[src/rtl/mult_operand_feeder.sv]
// Operand sequencer for mult32x32: buffers operand pairs in a FIFO and issues them one
// at a time as registered start pulses. Defining MULT_FEEDER_STATS_EN adds issued_count.
module mult_operand_feeder #(
    parameter int DEPTH = 4
) (
    input  logic                         clk,
    input  logic                         reset,
    input  logic                         in_valid,
    output logic                         in_ready,
    input  logic [31:0]                  in_a,
    input  logic [31:0]                  in_b,
    output logic                         mul_start,
    output logic [31:0]                  mul_a,
    output logic [31:0]                  mul_b,
    input  logic                         mul_busy,
    output logic [$clog2(DEPTH+1)-1:0]   fifo_count
`ifdef MULT_FEEDER_STATS_EN
    ,
    output logic [15:0]                  issued_count
`endif
);

    localparam int AW = (DEPTH > 1) ? $clog2(DEPTH) : 1;
    localparam int CW = $clog2(DEPTH + 1);
    localparam logic [CW-1:0] FULL_COUNT = CW'(DEPTH);

    typedef enum logic [1:0] {
        ST_IDLE,
        ST_WAIT_BUSY,
        ST_WAIT_DONE
    } state_t;

    state_t        r_state;
    state_t        w_state_next;
    logic [63:0]   r_mem [DEPTH];
    logic [AW-1:0] r_wr_ptr;
    logic [AW-1:0] r_rd_ptr;
    logic [CW-1:0] r_count;
    logic          r_mul_start;
    logic [31:0]   r_mul_a;
    logic [31:0]   r_mul_b;
    logic          w_full;
    logic          w_empty;
    logic          w_push;
    logic          w_issue;
    logic [63:0]   w_head;

    // in_ready depends only on the registered count, never on in_valid.
    assign w_full     = (r_count == FULL_COUNT);
    assign w_empty    = (r_count == '0);
    assign w_push     = in_valid && !w_full;
    assign w_head     = r_mem[r_rd_ptr];
    assign in_ready   = !w_full;
    assign fifo_count = r_count;
    assign mul_start  = r_mul_start;
    assign mul_a      = r_mul_a;
    assign mul_b      = r_mul_b;

    // NOTE: storage is deliberately not reset; the count and pointers alone decide
    // which entries are valid, so a reset here would only cost area and fanout.
    always_ff @(posedge clk) begin
        if (w_push) begin
            r_mem[r_wr_ptr] <= {in_a, in_b};
        end
    end

    // NOTE: sequential state uses non-blocking assignments so every register samples
    // pre-edge values regardless of statement order.
    always_ff @(posedge clk or posedge reset) begin
        if (reset) begin
            r_wr_ptr <= '0;
            r_rd_ptr <= '0;
            r_count  <= '0;
        end else begin
            if (w_push) begin
                r_wr_ptr <= r_wr_ptr + AW'(1);
            end
            if (w_issue) begin
                r_rd_ptr <= r_rd_ptr + AW'(1);
            end
            case ({w_push, w_issue})
                2'b10:   r_count <= r_count + CW'(1);
                2'b01:   r_count <= r_count - CW'(1);
                default: r_count <= r_count;
            endcase
        end
    end

    // NOTE: every signal written here gets a default first, so no path infers a latch.
    always_comb begin
        w_state_next = r_state;
        w_issue      = 1'b0;
        case (r_state)
            ST_IDLE: begin
                if (!w_empty && !mul_busy) begin
                    w_issue      = 1'b1;
                    w_state_next = ST_WAIT_BUSY;
                end
            end
            ST_WAIT_BUSY: begin
                if (mul_busy) begin
                    w_state_next = ST_WAIT_DONE;
                end
            end
            ST_WAIT_DONE: begin
                if (!mul_busy) begin
                    w_state_next = ST_IDLE;
                end
            end
            default: w_state_next = ST_IDLE;
        endcase
    end

    always_ff @(posedge clk or posedge reset) begin
        if (reset) begin
            r_state     <= ST_IDLE;
            r_mul_start <= 1'b0;
            r_mul_a     <= '0;
            r_mul_b     <= '0;
        end else begin
            r_state     <= w_state_next;
            r_mul_start <= w_issue;
            if (w_issue) begin
                r_mul_a <= w_head[63:32];
                r_mul_b <= w_head[31:0];
            end
        end
    end

`ifdef MULT_FEEDER_STATS_EN
    logic [15:0] r_issued_count;

    always_ff @(posedge clk or posedge reset) begin
        if (reset) begin
            r_issued_count <= '0;
        end else if (w_issue) begin
            r_issued_count <= r_issued_count + 16'd1;
        end
    end

    assign issued_count = r_issued_count;
`endif

endmodule

[config.mk]
export PLATFORM = asap7
export DESIGN_NAME = mult_operand_feeder
export DESIGN_NICKNAME = d
export VERILOG_FILES = /design/src/rtl/mult_operand_feeder.sv
export SDC_FILE = /design/constraint.sdc
export NUM_CORES = 1
export LEC_CHECK = 0
export ABC_CLOCK_PERIOD_IN_PS = 202
export BUFFER_PORTS_ARGS = -buffer_cell BUFx3_ASAP7_75t_R
export CELL_PAD_IN_SITES_DETAIL_PLACEMENT = 0
export CELL_PAD_IN_SITES_GLOBAL_PLACEMENT = 1
export CORE_MARGIN = 1.2
export CORE_UTILIZATION = 48
export CORNER = BC
export DETAILED_ROUTE_END_ITERATION = 8
export GPL_TIMING_DRIVEN = 0
export HOLD_SLACK_MARGIN = 15.0
export PLACE_DENSITY_LB_ADDON = 0.1
export SETUP_SLACK_MARGIN = 5.0
export SLEW_MARGIN = 15
export SYNTH_ARGS = -nofsm -noshare
export SYNTH_HDL_FRONTEND = slang
export SYNTH_SLANG_ARGS = --single-unit
[constraint.sdc]
# times in ps, capacitances in fF
create_clock -name clk -period 202 [get_ports clk]
set_input_delay 0 -clock clk [delete_from_list [all_inputs] [get_ports clk]]
set_output_delay 0 -clock clk [all_outputs]
set_load 1 [all_outputs]
[asap7_excerpts/config.mk]
# Some lines of asap7/config.mk
# The design's config.mk overrides what is set with ?=.
export DONT_USE_CELLS          = *x1p*_ASAP7* *xp*_ASAP7*
export DONT_USE_CELLS          += SDF* ICG*
export PLACE_DENSITY ?= 0.60
export MIN_ROUTING_LAYER       ?= M2
export MIN_CLK_ROUTING_LAYER   ?= M4
export MAX_ROUTING_LAYER       ?= M7
[asap7_excerpts/tech.lef]
# Some lines of asap7/lef/asap7_tech_1x_201209.lef
LAYER M2
  TYPE ROUTING ;
  DIRECTION HORIZONTAL ;
  WIDTH 0.018 ;
  PITCH 0.045 0.036 ;
END M2
LAYER M3
  TYPE ROUTING ;
  DIRECTION VERTICAL ;
  PITCH 0.036 ;
  WIDTH 0.018 ;
END M3
LAYER M4
  TYPE ROUTING ;
  DIRECTION HORIZONTAL ;
  PITCH 0.048 ;
  WIDTH 0.024 ;
END M4
LAYER M5
  TYPE ROUTING ;
  DIRECTION VERTICAL ;
  PITCH 0.048 ;
  WIDTH 0.024 ;
END M5
LAYER M6
  TYPE ROUTING ;
  DIRECTION HORIZONTAL ;
  PITCH 0.064 ;
  WIDTH 0.032 ;
END M6
LAYER M7
  TYPE ROUTING ;
  DIRECTION VERTICAL ;
  PITCH 0.064 ;
  WIDTH 0.032 ;
  TYPE ROUTING ;
  DIRECTION VERTICAL ;
END M7
# Some lines of asap7/lef/asap7sc7p5t_28_R_1x_220121a.lef
SITE asap7sc7p5t
  CLASS CORE ;
  SIZE 0.054 BY 0.270 ;
END asap7sc7p5t
[asap7_excerpts/setRC.tcl]
# Some lines of asap7/setRC.tcl
# Resistance in kohm and capacitance in fF, per um of wire. Final timing uses extracted values instead.
set_layer_rc -layer M2 -resistance 4.62311E-02 -capacitance 1.84542E-01
set_layer_rc -layer M3 -resistance 3.63251E-02 -capacitance 1.53955E-01
set_layer_rc -layer M4 -resistance 2.03083E-02 -capacitance 1.89434E-01
set_layer_rc -layer M5 -resistance 1.93005E-02 -capacitance 1.71593E-01
set_layer_rc -layer M6 -resistance 1.18619E-02 -capacitance 1.76146E-01
set_layer_rc -layer M7 -resistance 1.25311E-02 -capacitance 1.47030E-01
set_wire_rc -signal -resistance 3.23151E-02 -capacitance 1.73323E-01
set_wire_rc -clock -resistance 5.13971E-02 -capacitance 1.44549E-01
[asap7_excerpts/cells.lib]
/* Excerpt of the cell library that the flow read, with its values unchanged. Cells: for some kinds
   of gate, the type with the most instances after synthesis of run 1. It also covers part of the
   worst setup path after layout of run 1. Some of that path's arcs have their delay table, in full.
   Where several tables fit an arc's edges, the slowest sets its delay; tables that set no delay on
   this path are left out. Further tables are examples, with their first few index points only.
   Units and nominal conditions, the same in each file, are given once. Other cells, attributes and
   tables are omitted. */
/* asap7/lib/NLDM/asap7sc7p5t_AO_RVT_FF_nldm_211120.lib.gz */
library (asap7sc7p5t_AO_RVT_FF_nldm_211120) {
  delay_model : table_lookup;
  capacitive_load_unit (1,ff);
  leakage_power_unit : "1pW";
  time_unit : "1ps";
  voltage_unit : "1V";
  input_threshold_pct_fall : 50;
  input_threshold_pct_rise : 50;
  nom_temperature : 0;
  nom_voltage : 0.77;
  output_threshold_pct_fall : 50;
  output_threshold_pct_rise : 50;
  slew_lower_threshold_pct_fall : 10;
  slew_lower_threshold_pct_rise : 10;
  slew_upper_threshold_pct_fall : 90;
  slew_upper_threshold_pct_rise : 90;
  operating_conditions (PVT_0P77V_0C) {
    process : 1;
    temperature : 0;
    voltage : 0.77;
  }
  power_lut_template (power_template_7x7_x1) {
    variable_1 : input_transition_time;
    variable_2 : total_output_net_capacitance;
  }
  cell (AO21x1_ASAP7_75t_R) {
    area : 0.08748;
    leakage_power () {
      value : 82.0151;
    }
    pin (Y) {
      direction : output;
      function : "(A1 * A2) + (B)";
      internal_power () {
        related_pin : "B";
        when : "(!A1 * !A2)";
        rise_power (power_template_7x7_x1) {
          index_1 ("5, 10");
          index_2 ("0.72, 1.44");
          values ( \
            "0.124563, 0.130423", \
            "0.118582, 0.123404" \
          );
        }
      }
    }
    pin (A1) {
      direction : input;
      capacitance : 0.620008;
      rise_capacitance : 0.620008;
      fall_capacitance : 0.611597;
    }
    pin (A2) {
      direction : input;
      capacitance : 0.634173;
      rise_capacitance : 0.634173;
      fall_capacitance : 0.634001;
    }
    pin (B) {
      direction : input;
      capacitance : 0.634463;
      rise_capacitance : 0.626818;
      fall_capacitance : 0.634463;
    }
  }
}
/* asap7/lib/NLDM/asap7sc7p5t_INVBUF_RVT_FF_nldm_220122.lib.gz */
library (asap7sc7p5t_INVBUF_RVT_FF_nldm_211120) {
  lu_table_template (delay_template_7x7_x1) {
    variable_1 : input_net_transition;
    variable_2 : total_output_net_capacitance;
  }
  cell (BUFx3_ASAP7_75t_R) {
    area : 0.08748;
    pin (Y) {
      direction : output;
      function : "A";
      timing () {
        related_pin : "A";
        timing_sense : positive_unate;
        timing_type : combinational;
        cell_rise (delay_template_7x7_x1) {
          index_1 ("5, 10, 20, 40, 80, 160, 320");
          index_2 ("1.44, 2.88, 5.76, 11.52, 23.04, 46.08, 92.16");
          values ( \
            "11.5991, 13.2707, 16.1685, 21.4832, 31.7658, 52.1587, 92.8633", \
            "13.1278, 14.7776, 17.6644, 22.9715, 33.2555, 53.6453, 94.3518", \
            "15.8255, 17.495, 20.3944, 25.6585, 35.9459, 56.3511, 97.0527", \
            "19.397, 21.1285, 24.0605, 29.4169, 39.6587, 60.0748, 100.767", \
            "24.01, 25.8579, 28.8689, 34.2457, 44.549, 64.9698, 105.804", \
            "29.7434, 31.8028, 35.0564, 40.4207, 50.6544, 71.1613, 111.883", \
            "36.184, 38.5544, 42.1955, 48.0169, 58.3653, 78.6883, 119.356" \
          );
        }
      }
    }
    pin (A) {
      direction : input;
      capacitance : 0.693513;
      rise_capacitance : 0.693366;
      fall_capacitance : 0.693513;
    }
  }
  cell (INVx1_ASAP7_75t_R) {
    area : 0.04374;
    leakage_power () {
      value : 32.6162;
    }
    pin (Y) {
      direction : output;
      function : "!A";
    }
    pin (A) {
      direction : input;
      capacitance : 0.683716;
      rise_capacitance : 0.683678;
      fall_capacitance : 0.683716;
    }
  }
}
/* asap7/lib/NLDM/asap7sc7p5t_OA_RVT_FF_nldm_211120.lib.gz */
library (asap7sc7p5t_OA_RVT_FF_nldm_211120) {
  lu_table_template (delay_template_7x7_x1) {
    variable_1 : input_net_transition;
    variable_2 : total_output_net_capacitance;
  }
  cell (OA211x2_ASAP7_75t_R) {
    area : 0.11664;
    pin (Y) {
      direction : output;
      function : "(A1 * B * C) + (A2 * B * C)";
      timing () {
        related_pin : "B";
        timing_sense : positive_unate;
        timing_type : combinational;
        when : "(A1 * A2 * C)";
        cell_fall (delay_template_7x7_x1) {
          index_1 ("5, 10, 20, 40, 80, 160, 320");
          index_2 ("1.44, 2.88, 5.76, 11.52, 23.04, 46.08, 92.16");
          values ( \
            "25.5709, 28.4498, 33.0229, 40.6906, 54.6497, 81.6411, 135.344", \
            "27.1545, 30.0301, 34.6137, 42.2793, 56.2518, 83.2508, 136.919", \
            "30.2822, 33.1619, 37.7473, 45.4664, 59.4371, 86.4662, 140.152", \
            "37.2423, 40.0897, 44.6696, 52.339, 66.1468, 93.1346, 146.809", \
            "48.6831, 51.7503, 56.5542, 64.3494, 78.3568, 105.297, 158.872", \
            "65.2794, 68.6959, 73.9071, 82.1731, 96.3258, 123.216, 176.919", \
            "90.0987, 93.9446, 99.7867, 108.586, 123.282, 150.49, 204.032" \
          );
        }
      }
    }
    pin (A1) {
      direction : input;
      capacitance : 0.541166;
      rise_capacitance : 0.536639;
      fall_capacitance : 0.541166;
    }
    pin (A2) {
      direction : input;
      capacitance : 0.570419;
      rise_capacitance : 0.570067;
      fall_capacitance : 0.570419;
    }
    pin (B) {
      direction : input;
      capacitance : 0.437017;
      rise_capacitance : 0.437017;
      fall_capacitance : 0.430291;
    }
    pin (C) {
      direction : input;
      capacitance : 0.447261;
      rise_capacitance : 0.447261;
      fall_capacitance : 0.439142;
    }
  }
}
/* asap7/lib/NLDM/asap7sc7p5t_SEQ_RVT_FF_nldm_220123.lib */
library (asap7sc7p5t_SEQ_RVT_FF_nldm_220123) {
  power_lut_template (passive_power_template_7x1) {
    variable_1 : input_transition_time;
  }
  cell (DFFHQNx1_ASAP7_75t_R) {
    area : 0.2916;
    leakage_power () {
      value : 150.698;
    }
    pin (QN) {
      direction : output;
      function : "IQN";
    }
    pin (CLK) {
      direction : input;
      capacitance : 0.52201;
      rise_capacitance : 0.517449;
      fall_capacitance : 0.52201;
      internal_power () {
        when : "(!D * !QN)";
        fall_power (passive_power_template_7x1) {
          index_1 ("5, 10");
          values ( \
            "0.729938, 0.724046" \
          );
        }
      }
    }
    pin (D) {
      direction : input;
      capacitance : 0.62135;
      rise_capacitance : 0.62135;
      fall_capacitance : 0.619256;
    }
    ff (IQN,IQNN) {
      clocked_on : "CLK";
      next_state : "!D";
    }
  }
}
== The excerpt's cells in the synthesized netlist of run 1 ==
Instances and area
  AO21x1: number 257, total area 22.482 µm²
  DFFHQNx1: number 256, total area 74.650 µm²
  INVx1: number 204, total area 8.923 µm²
  OA211x2: number 134, total area 15.630 µm²
  BUFx3: number 23, total area 2.012 µm²
  types not in the excerpt (25): number 722, total area 87.232 µm²
  all cells: number 1596, total area 210.929 µm²

== Worst setup path after layout of run 1, arc by arc ==
Loads are pin plus wire capacitance. Wire resistance can move a delay away from a plain table lookup.
Start of the path
  kind: register -> register
  clock arrival at the launching flip-flop: 73.3 ps
Arc by arc
  DFFASRHQNx1: arc CLK to QN, edge in and out rise to rise, wire delay to the input 0.0 ps, slew at the input 12.1 ps, fanout 1, output load 0.73 fF, cell delay 39.1 ps
  BUFx2: arc A to Y, edge in and out rise to rise, wire delay to the input 0.1 ps, slew at the input 13.2 ps, fanout 6, output load 4.45 fF, cell delay 19.4 ps
  BUFx3: arc A to Y, edge in and out rise to rise, wire delay to the input 0.9 ps, slew at the input 17.3 ps, fanout 10, output load 9.86 fF, cell delay 22.6 ps
  BUFx2: arc A to Y, edge in and out rise to rise, wire delay to the input 1.1 ps, slew at the input 24.6 ps, fanout 10, output load 14.91 fF, cell delay 34.1 ps
  NAND2x1: arc B to Y, edge in and out rise to fall, wire delay to the input 4.1 ps, slew at the input 52.5 ps, fanout 1, output load 0.53 fF, cell delay 8.5 ps
  OA211x2: arc B to Y, edge in and out fall to fall, wire delay to the input 0.0 ps, slew at the input 12.5 ps, fanout 1, output load 0.73 fF, cell delay 26.5 ps
  OR3x1: arc C to Y, edge in and out fall to fall, wire delay to the input 0.1 ps, slew at the input 9.4 ps, fanout 1, output load 1.55 fF, cell delay 23.3 ps
  OA21x2: arc B to Y, edge in and out fall to fall, wire delay to the input 0.2 ps, slew at the input 13.2 ps, fanout 1, output load 0.93 fF, cell delay 14.4 ps
End of the path
  data arrival time: 267.8 ps
  required time: 269.7 ps
  slack: 1.9 ps

==> results of run 1 <==
==> worst max-delay path, delay by kind of cell, from the launching register on <==
kind	cells	cell delay (ps)
AOI/OAI and AO/OA	2	41
and+or+nand+nor	2	32
DFF	1	39
buffers and inverters	3	76
==> cell usage in the layout (no fill, tap or decap), types with 5 or more instances in the layout <==
cell type / netlist / layout
OA21x2: 66 / 66
NOR2x1: 131 / 130
BUFx6f: 6 / 18
AOI21x1: 64 / 64
NAND2x1: 129 / 128
TIEHIx1: 1 / 74
XNOR2x2: 5 / 5
DFFHQNx1: 256 / 256
BUFx3: 23 / 170
BUFx8: 0 / 41
OA211x2: 134 / 134
OR3x1: 64 / 64
INVx1: 204 / 203
BUFx4f: 1 / 12
BUFx2: 99 / 559
BUFx4: 0 / 5
AO21x1: 257 / 257
AND3x1: 66 / 66
DFFASRHQNx1: 74 / 74
BUFx12f: 0 / 10
==> per-layer routing <==
| layer | vias to the layer above | track usage |
|---|---|---|
| M7 | - | 0 |
| M6 | 0 | 0 |
| M5 | 0 | 0.01996 |
| M4 | 142 | 0.02882 |
| M3 | 1081 | 0.2579 |
| M2 | 9780 | 0.3030 |
| M1 | 6675 | - |
==> logic make-up after synthesis <==
group / count (synthesis)
AO/OA/AOI/OAI: 523
AND/OR/NAND/NOR: 401
buffers and inverters: 334
flip-flops: 330
XOR/XNOR: 7
other: 1
==> worst max-delay path by stage <==
stage          slack [ps]          start   endpoint
2_1_floorplan          14  fifo_count[1]  mul_a[10]
3_3_place_gp          -10  fifo_count[1]  mul_b[24]
3_5_place_dp          -11  fifo_count[1]  mul_b[24]
4_1_cts                 5  fifo_count[1]  mul_a[26]
5_1_grt                -1    r_rd_ptr[0]  mul_a[12]
6_report                2    r_rd_ptr[0]  mul_b[29]
==> metrics by stage <==
stage	power, mW	setup slack, ps	cell area, µm²	TNS (ps)
detailed placement	12.04	-10.67	231.1	-657.9
global placement	11.99	-10.06	230.4	-723.5
finish	14.60	1.894	279.8	0
floorplan	10.76	13.77	214.1	0
global route	15.04	-1.003	279.8	-6.010
CTS	14.42	4.800	272.9	0
==> what timing repair did <==
action | CTS | global route
hold buffers | 411 | 65
setup buffers | 6 | 0
cloned | 1 | 0
endpoints found under the setup margin | 151 | 264
endpoints found under the hold margin | 404 | 64
pin swaps | 3 | 10
gates resized for setup | 29 | 66
==> sequential cells by signal, indices dropped and copies added (netlist names) <==
signal,count
r_mem,256
mul_a,32
mul_b,32
fifo_count,3
r_rd_ptr,2
r_state,2
r_wr_ptr,2
mul_start,1
==> power by group through the flow <==
stage	Sequential [mW]	Combinational, mW	Clock, mW
2_1_floorplan	5.50	5.26	0
3_3_place_gp	5.56	6.43	0
3_5_place_dp	5.56	6.48	0
4_1_cts	5.49	6.82	2.11
5_1_grt	5.55	7.29	2.20
6_report	5.49	7.01	2.11
==> final cells by class <==
type	instances	area, µm²	area share
flip-flops and latches	330	102.7	0.3671
well taps	154	4.491	0.01605
repair buffers	620	47.97	0.1715
tie cells	74	3.237	0.01157
inverters	205	9.025	0.03226
clock inverters	2	0.1458	0.0005212
multi-input cells	931	89.10	0.3185
plain buffers	129	13.17	0.04706
clock buffers	70	9.929	0.03549
==> qor.yml, run 1 <==
switchingPower_mw: 5.021
r2r_cells: 7
clockRootBuffer: "BUFx4"
synth_compound_gate_area_share: 0.2491
path_common_cell: "BUFx2"
p_leak_nw: 161.7
cts_max_path_buffers: 3
core_area_um2: 434.5
yosysWarnings: 1
synth.distinct_cells: 30
n_fill_cell: 2448
hp-class: "in2async"
clkSinkCount: 330
synthSimpleGateAreaFrac: 0.1673
postSynthAreaPerCell_um2: 0.1322
post-route-min-period_ps: 200.1
setup_viol: 0
ys_ff_latch: 330
dr_wl_m4_um: 586
fin_cells: 2515
die-area_um2: 545.8
synthTopCellsByArea: "DFFHQNx1 (35%), DFFASRHQNx1 (13%), AO21x1 (11%)"
nets: 2399
area_growth_syn_to_layout_pct: 32.63
path_cells: "BUFx2 > BUFx3 > BUFx2 > NAND2x1 > OA211x2 > OR3x1 > OA21x2"
netlist_top_cells_count: "AO21x1 (257), DFFHQNx1 (256), INVx1 (204), OA211x2 (134), NOR2x1 (131)"
grt_pass1_wl_mm: 8.559
status: "finished clean"
wl_per_cell_um: 2.295
start_util: 0.4855
crit_path_max_fanout: 10
synth_ff_type: "DFFHQNx1"
highest_layer: "M5"
place_inst: 1960
synthArstFlopShare: 0.2242
slowest_delay_ps: 39
critical_path.startpoint_type: "flop"
ys_seq_area_frac: 0.4869
critPathRequiredTime_ps: 270
htree_num_levels: 2
p_sw_frac: 0.3438
drc_errors: 0
port_buffers: 135
power_density_mw_per_mm2: 52200
slowest_stage: "DFFASRHQNx1"
routed_wl_mm: 5.771
synth_top_area_frac: 0.3539
drt-initial-drc-count: 312
slew_headroom: 0.7706
worstSetupEndpointType: "flop"
cts_tree: "built"
share_seq_of_total_power: 0.376
ant_nets: 0
power_frac_comb: 0.480
p_clk_frac: 0.144
synth_comb_area_leader: "compound AO/OA/AOI/OAI gates"
slew_violations: 0
skew_ps: 5.123
cts_buffers: 40
dr.pass1.iters: 4
worstReg2RegEnd: "mul_b[29]"
grt.total_usage: 0.1253
grt_max_degree: 33
layout-drive-gt1-share: 0.4396
worstPathArrival_ps: 268
rsz0062_at_grt: "yes"
post-dp-hpwl_mm: 3.706
vdd_drop_max_v: 0.01452
num_antenna_cells: 0
synthCells: 1596
worst_pin_slew_ps: 73.40
maxCapViolCount: 0
synth.most_common_cell: "AO21x1"
vias: 17680
reg2reg_slack_ps: 2
holdWs_ps: 19.10
clk_pin_slew_ps: 12
period_share: 0.9906
insertion_delay_ps: 75
die_h_um: 23.36
io_pins: 137
clock.fmax_mhz: 4997
synth_xor_area_frac: 0.005392
wl_m2_mm: 2.241
internal_power_mw: 9.583
gr-total-overflow: 0
row_count: 77
wl_m3_mm: 2.819
synth_largest_area_cell: "DFFHQNx1"
synthAdderAreaFrac: 0
viasPerCell: 7.029
globalplace.congestion: 0.5667
timing.rr.start: "r_rd_ptr[0]"
netlist_area_um2: 210.9
fin_util: 0.6439
grt_pass1_vias: 15840
hold_viol: 0
path_class: "reg2reg"
dieWidth_um: 23.36
Power figures use the tool's default switching activity.
==> run 2, diff against run 1 <==
--- a/config.mk
+++ b/config.mk
@@ -7,15 +7,15 @@
 export LEC_CHECK = 0
 export ABC_CLOCK_PERIOD_IN_PS = 202
 export BUFFER_PORTS_ARGS = -buffer_cell BUFx3_ASAP7_75t_R
-export CELL_PAD_IN_SITES_DETAIL_PLACEMENT = 0
-export CELL_PAD_IN_SITES_GLOBAL_PLACEMENT = 1
+export CELL_PAD_IN_SITES_DETAIL_PLACEMENT = 2
+export CELL_PAD_IN_SITES_GLOBAL_PLACEMENT = 2
 export CORE_MARGIN = 1.2
-export CORE_UTILIZATION = 48
+export CORE_UTILIZATION = 40
 export CORNER = BC
 export DETAILED_ROUTE_END_ITERATION = 8
 export GPL_TIMING_DRIVEN = 0
 export HOLD_SLACK_MARGIN = 15.0
-export PLACE_DENSITY_LB_ADDON = 0.1
+export PLACE_DENSITY = 0.93
 export SETUP_SLACK_MARGIN = 5.0
 export SLEW_MARGIN = 15
 export SYNTH_ARGS = -nofsm -noshare
==> qor.yml, run 2 (same netlist as run 1, synthesis figures left out) <==
worstSetupEndpointType: "flop"  # unchanged
grt_pass1_wl_mm: 11.18  # was 8.559 mm
grt_pass1_vias: 18030  # was 15840
internal_power_mw: 9.566  # was 9.583 mW
post-route-min-period_ps: 215.2  # was 200.1 ps
cts_tree: "built"  # unchanged
start_util: 0.4062  # was 0.4855
clockRootBuffer: "BUFx8"  # was BUFx4
clock.fmax_mhz: 4646  # was 4997 MHz
p_leak_nw: 166.9  # was 161.7 nW
timing.rr.start: "fifo_count[1]"  # was r_rd_ptr[0]
routed_wl_mm: 8.715  # was 5.771 mm
htree_num_levels: 1  # was 2
io_pins: 137  # unchanged
layout-drive-gt1-share: 0.4292  # was 0.4396
wl_m3_mm: 4.655  # was 2.819 mm
slew_headroom: 0.7139  # was 0.7706
p_clk_frac: 0.127  # was 0.144
reg2reg_slack_ps: -13  # was 2 ps
fin_area_um2: 281.5  # was 279.8 µm²
setup_viol: 88  # was 0
hold-path-endpoint: "r_mem[2][55]"
p_sw_frac: 0.3781  # was 0.3438
die_h_um: 25.36  # was 23.36 µm
insertion_delay_ps: 70  # was 75 ps
die-area_um2: 643.3  # was 545.8 µm²
place_inst: 1974  # was 1960
rsz0062_at_grt: "yes"  # unchanged
slowest_delay_ps: 46  # was 39 ps
hp-start: "in_a[23]"
dieWidth_um: 25.36  # was 23.36 µm
grt.total_usage: 0.1403  # was 0.1253
clkSinkCount: 330  # unchanged
switchingPower_mw: 5.816  # was 5.021 mW
area_growth_syn_to_layout_pct: 33.46  # was 32.63%
hp-class: "in2reg"  # was in2async
slowest_stage: "DFFASRHQNx1"  # unchanged
critical_path.startpoint_type: "flop"  # unchanged
maxCapViolCount: 0  # unchanged
share_seq_of_total_power: 0.366  # was 0.376
nets: 2365  # was 2399
port_buffers: 135  # unchanged
row_count: 84  # was 77
n_fill_cell: 3500  # was 2448
hold_viol: 0  # unchanged
viasPerCell: 7.812  # was 7.029
dr.pass1.iters: 5  # was 4
core_area_um2: 519.3  # was 434.5 µm²
grt_use_m3: 0.3247  # was 0.2579
final_cell_mix: "BUFx2 (498), AO21x1 (257), DFFHQNx1 (256)"  # was BUFx2 (559), AO21x1 (257), DFFHQNx1 (256)
grt.m2_usage: 0.2941  # was 0.3030
grt_max_degree: 34  # was 33
dr_wl_m4_um: 778  # was 586 µm
fin_util: 0.5421  # was 0.6439
power_frac_comb: 0.506  # was 0.480
r2r_cells: 7  # unchanged
gr-total-overflow: 0  # unchanged
critPathRequiredTime_ps: 254  # was 270 ps
path_common_cell: "BUFx12f"  # was BUFx2
worst_slack_ps: -13.25  # was 1.894 ps
crit_path_max_fanout: 7  # was 10
worstPathArrival_ps: 267  # was 268 ps
vias: 19350  # was 17680
path_cells: "BUFx6f > AND3x1 > OR4x2 > INVx3 > BUFx12f > BUFx12f > OA21x2"  # was BUFx2 > BUFx3 > BUFx2 > NAND2x1 > OA211x2 > OR3x1 > OA21x2
clk_pin_slew_ps: 27  # was 12 ps
power_density_mw_per_mm2: 54640  # was 52200 mW/mm²
cts_max_path_buffers: 3  # unchanged
period_share: 1.066  # was 0.9906
drt-initial-drc-count: 396  # was 312
wl_per_cell_um: 3.518  # was 2.295 µm
ant_nets: 0  # unchanged
largest_reg_flops: 256  # unchanged
wl_m2_mm: 2.936  # was 2.241 mm
drc_errors: 0  # unchanged
post-dp-hpwl_mm: 4.262  # was 3.706 mm
worstReg2RegEnd: "mul_b[21]"  # was mul_b[29]
placed_cell_area_um2: 231.5  # was 231.1 µm²
whs_path_depth: 8
m4_usage: 0.02929  # was 0.02882
status: "complete, but fails checks"  # was finished clean
pre_cts_ws_ps: -12.63  # was -10.67 ps
final_common_cell: "BUFx2"  # unchanged
skew_ps: 7.863  # was 5.123 ps
power.total_mw: 15.38  # was 14.60 mW
cts_buffers: 19  # was 40
slew_violations: 0  # unchanged
busiest_layer: "M3"  # was M2
fin_cells: 2477  # was 2515
globalplace.congestion: 0.5737  # was 0.5667
num_antenna_cells: 0  # unchanged
worst_pin_slew_ps: 91.54  # was 73.40 ps
path_class: "reg2reg"  # unchanged
violations: "setup timing"
vdd_drop_max_v: 0.01295  # was 0.01452 V
regMostFlops: "r_mem"  # unchanged
## run 2: cell types whose count changed in the layout (fill, tap and decap cells not counted), moves of 5 or more
cell	delta
NOR2x2	+5
BUFx4	-5
BUFx2	-61
BUFx16f	+16
BUFx6f	+18
BUFx12f	+15
BUFx8	-38
NOR2x1	-5
## run 2: final cells by class
| type | count | area, µm² | share of cell area |
|---|---|---|---|
| Buffer | 129 | 15.75 | 0.05594 |
| Clock buffer | 27 | 6.926 | 0.02460 |
| Clock inverter | 6 | 0.8602 | 0.003056 |
| Inverter | 205 | 9.010 | 0.03201 |
| Multi-Input combinational cell | 931 | 89.45 | 0.3177 |
| Sequential cell | 330 | 102.7 | 0.3648 |
| Tap cell | 168 | 4.899 | 0.01740 |
| Tie cell | 74 | 3.237 | 0.01150 |
| Timing Repair Buffer | 607 | 48.68 | 0.1729 |
## run 2: through the flow
stage | setup TNS (ps) | hold WS, ps
2_1_floorplan | 0 | 2.272
3_3_place_gp | -738.0 | 16.77
3_5_place_dp | -848.1 | 10.96
4_1_cts | 0 | -52.19
5_1_grt | -958.2 | 14.82
6_report | -506.5 | 15.79
## run 2: power groups by stage
stage | registers (mW) | logic [mW] | clock network, mW
finish | 5.63 | 7.79 | 1.96
global route | 5.67 | 7.96 | 2.01
CTS | 5.52 | 6.90 | 1.91
detailed placement | 5.59 | 6.55 | 0
global placement | 5.56 | 6.41 | 0
floorplan | 5.50 | 5.26 | 0
## run 2: metal layers
metal	share of wire	up-vias
M7	0	-
M2	0.34	11050
M1	-	6588
M3	0.53	1466
M6	0.00023	0
M4	0.089	247
M5	0.039	2
## run 2: timing repair
item / CTS / global route
pin swaps: 2 / 39
gates cloned: 1 / 10
setup buffers: 7 / 15
gates resized for setup: 36 / 141
hold buffers: 404 / 33
endpoints found under the setup margin: 202 / 297
hold endpoints to repair: 404 / 31
## run 2: how the worst max path moves through the flow
stage	from	end	slack, ps
floorplan	fifo_count[1]	mul_a[10]	14
global placement	fifo_count[1]	mul_b[24]	-10
detailed placement	fifo_count[1]	mul_b[24]	-13
CTS	fifo_count[1]	mul_a[7]	1
global route	fifo_count[1]	mul_b[21]	-17
finish	fifo_count[1]	mul_b[21]	-13
## run 2: critical path: cells and delay by family (launching register included)
kind                   cells  cell delay (ps)
buffers and inverters      4               68
AND/OR/NAND/NOR            2               52
flip-flops                 1               46
AO/OA/AOI/OAI              1               15
==> run 3, diff against run 2 <==
--- a/config.mk
+++ b/config.mk
@@ -5,7 +5,7 @@
 export SDC_FILE = /design/constraint.sdc
 export NUM_CORES = 1
 export LEC_CHECK = 0
-export ABC_CLOCK_PERIOD_IN_PS = 202
+export ABC_CLOCK_PERIOD_IN_PS = 240
 export BUFFER_PORTS_ARGS = -buffer_cell BUFx3_ASAP7_75t_R
 export CELL_PAD_IN_SITES_DETAIL_PLACEMENT = 2
 export CELL_PAD_IN_SITES_GLOBAL_PLACEMENT = 2
==> constraint.sdc (replaced) <==
# times in ps, capacitances in fF
create_clock -name clk -period 240 [get_ports clk]
set_input_delay 0 -clock clk [delete_from_list [all_inputs] [get_ports clk]]
set_output_delay 0 -clock clk [all_outputs]
set_load 1 [all_outputs]
==> qor.yml, run 3 (same netlist as run 1, synthesis figures left out) <==
post-route-min-period_ps: 223.2  # was 215.2 ps
dr_wl_m4_um: 719  # was 778 µm
skew_ps: 8.101  # was 7.863 ps
htree_num_levels: 1  # unchanged
area_growth_syn_to_layout_pct: 29.58  # was 33.46%
grt_pass1_wl_mm: 11.01  # was 11.18 mm
final_common_cell: "BUFx2"  # unchanged
wl_m2_mm: 2.817  # was 2.936 mm
path_cells: "BUFx4f > AND3x1 > OR4x2 > INVx2 > BUFx6f > BUFx3 > OA21x2"  # was BUFx6f > AND3x1 > OR4x2 > INVx3 > BUFx12f > BUFx12f > OA21x2
final_cell_mix: "BUFx2 (569), AO21x1 (257), DFFHQNx1 (256)"  # was BUFx2 (498), AO21x1 (257), DFFHQNx1 (256)
cts_tree: "built"  # unchanged
globalplace.congestion: 0.5737  # unchanged
start_util: 0.4062  # unchanged
dieWidth_um: 25.36  # unchanged
largest_reg_flops: 256  # unchanged
die_h_um: 25.36  # unchanged
grt.total_usage: 0.1384  # was 0.1403
ant_nets: 0  # unchanged
vdd_drop_max_v: 0.01032  # was 0.01295 V
clockRootBuffer: "BUFx8"  # unchanged
critPathRequiredTime_ps: 292  # was 254 ps
hold_viol: 0  # unchanged
nets: 2362  # was 2365
p_leak_nw: 155.0  # was 166.9 nW
wl_per_cell_um: 3.354  # was 3.518 µm
internal_power_mw: 7.790  # was 9.566 mW
layout-drive-gt1-share: 0.4254  # was 0.4292
maxCapViolCount: 0  # unchanged
cts_resized: 0  # was 36
clk_pin_slew_ps: 18  # was 27 ps
viasPerCell: 7.661  # was 7.812
worst_slack_ps: 16.76  # was -13.25 ps
slowest_delay_ps: 42  # was 46 ps
grt_max_degree: 34  # unchanged
core_area_um2: 519.3  # unchanged
grt_pass1_vias: 17880  # was 18030
period_share: 0.9302  # was 1.066
post-dp-hpwl_mm: 4.262  # unchanged
routed_wl_mm: 8.297  # was 8.715 mm
p_sw_frac: 0.3786  # was 0.3781
slew_violations: 0  # unchanged
drc_errors: 0  # unchanged
cts_buffers: 19  # unchanged
vias: 18950  # was 19350
hp-class: "in2reg"  # unchanged
p_clk_frac: 0.131  # was 0.127
path_class: "reg2reg"  # unchanged
rsz0062_at_grt: "no"  # was yes
crit_path_max_fanout: 10  # was 7
clock.fmax_mhz: 4479  # was 4646 MHz
io_pins: 137  # unchanged
regMostFlops: "r_mem"  # unchanged
slowest_stage: "DFFASRHQNx1"  # unchanged
n_fill_cell: 3563  # was 3500
die-area_um2: 643.3  # unchanged
cts_max_path_buffers: 3  # unchanged
setup_viol: 0  # was 88
critical_path.top_delay_family: "buffers and inverters"  # unchanged
row_count: 84  # unchanged
gr-total-overflow: 0  # unchanged
dr.pass1.iters: 4  # was 5
power_density_mw_per_mm2: 45870  # was 54640 mW/mm²
power_frac_comb: 0.492  # was 0.506
share_seq_of_total_power: 0.376  # was 0.366
port_buffers: 135  # unchanged
wl_m3_mm: 4.511  # was 4.655 mm
critical_path.startpoint_type: "flop"  # unchanged
switchingPower_mw: 4.747  # was 5.816 mW
worst_pin_slew_ps: 83.64  # was 91.54 ps
insertion_delay_ps: 70  # about the same
worstSetupEndpointType: "flop"  # unchanged
pre_cts_ws_ps: 25.37  # was -12.63 ps
holdWs_ps: 16.43  # was 15.79 ps
critPathBufInv: 4  # unchanged
worstPathArrival_ps: 275  # was 267 ps
clkSinkCount: 330  # unchanged
status: "finished clean"  # was complete, but fails checks
slew_headroom: 0.7386  # was 0.7139
drt-initial-drc-count: 377  # was 396
fin_tns_setup_ps: 0  # was -506.5 ps
num_antenna_cells: 0  # unchanged
[run 3: cell types whose count changed in the layout (fill, tap and decap cells not counted), sizes merged]
cell and change:
BUF -3
[run 3: worst paths after layout]
check	slack (ps)	depth (start not counted)	end	from
setup / recovery	17	7	mul_b[26]	fifo_count[1]
hold / removal	16	8	r_mem[2][63]	in_a[31]
setup reg to reg	17	7	mul_b[26]	fifo_count[1]
hold reg to reg	46	2	r_mem[1][2]	r_mem[1][2]
max in group asynchronous	144	10	mul_b[13]	reset
min in group asynchronous	20	9	mul_b[2]	reset
[run 3: layout make-up]
type,count,area [µm²],share of cell area
buffer,129,10.22,0.03739
clock buffer,27,6.926,0.02534
clock inverter,6,0.8602,0.003147
inverter,205,8.996,0.03291
multi-input combinational,931,88.98,0.3256
sequential,330,102.7,0.3758
tap,168,4.899,0.01792
tie,74,3.237,0.01184
timing repair buffer,604,46.50,0.1701
[run 3: per-layer routing]
layer | share of wire | vias up | track usage
M2 | 0.34 | 10890 | 0.2953
M1 | - | 6583 | -
M5 | 0.030 | 2 | 0.02705
M3 | 0.54 | 1297 | 0.3195
M7 | 0 | - | 0
M6 | 0 | 0 | 0
M4 | 0.087 | 182 | 0.02156
[run 3: power by group through the flow]
| stage | Sequential [mW] | Combinational (mW) | Clock [mW] |
|---|---|---|---|
| 5_1_grt | 4.76 | 6.34 | 1.69 |
| 4_1_cts | 4.64 | 5.81 | 1.60 |
| 6_report | 4.72 | 6.17 | 1.64 |
| 3_3_place_gp | 4.68 | 5.40 | 0 |
| 3_5_place_dp | 4.71 | 5.51 | 0 |
| 2_1_floorplan | 4.63 | 4.43 | 0 |
[run 3: worst min-delay path, stage by stage]
cell	delay (ps)
BUFx2	10
BUFx2	12
BUFx2	12
BUFx3	11
BUFx2	12
BUFx2	13
AO21x1	15
BUFx2	13
[run 3: through the flow]
stage               instances  power [mW]  cell area (µm²)  utilization
finish                   2474       12.54            273.3       0.5263
CTS                      2409       12.05            268.6       0.5172
detailed placement       1974       10.22            231.5       0.4458
floorplan                1669       9.058            214.1            -
global route             2474       12.79            273.3       0.5263
global placement         1972       10.08            230.8       0.4445
[run 3: what timing repair did]
action,in CTS,in global routing
hold endpoints to repair,365,54
endpoints found under the setup margin,0,0
hold buffers,402,65
setup buffers,0,0
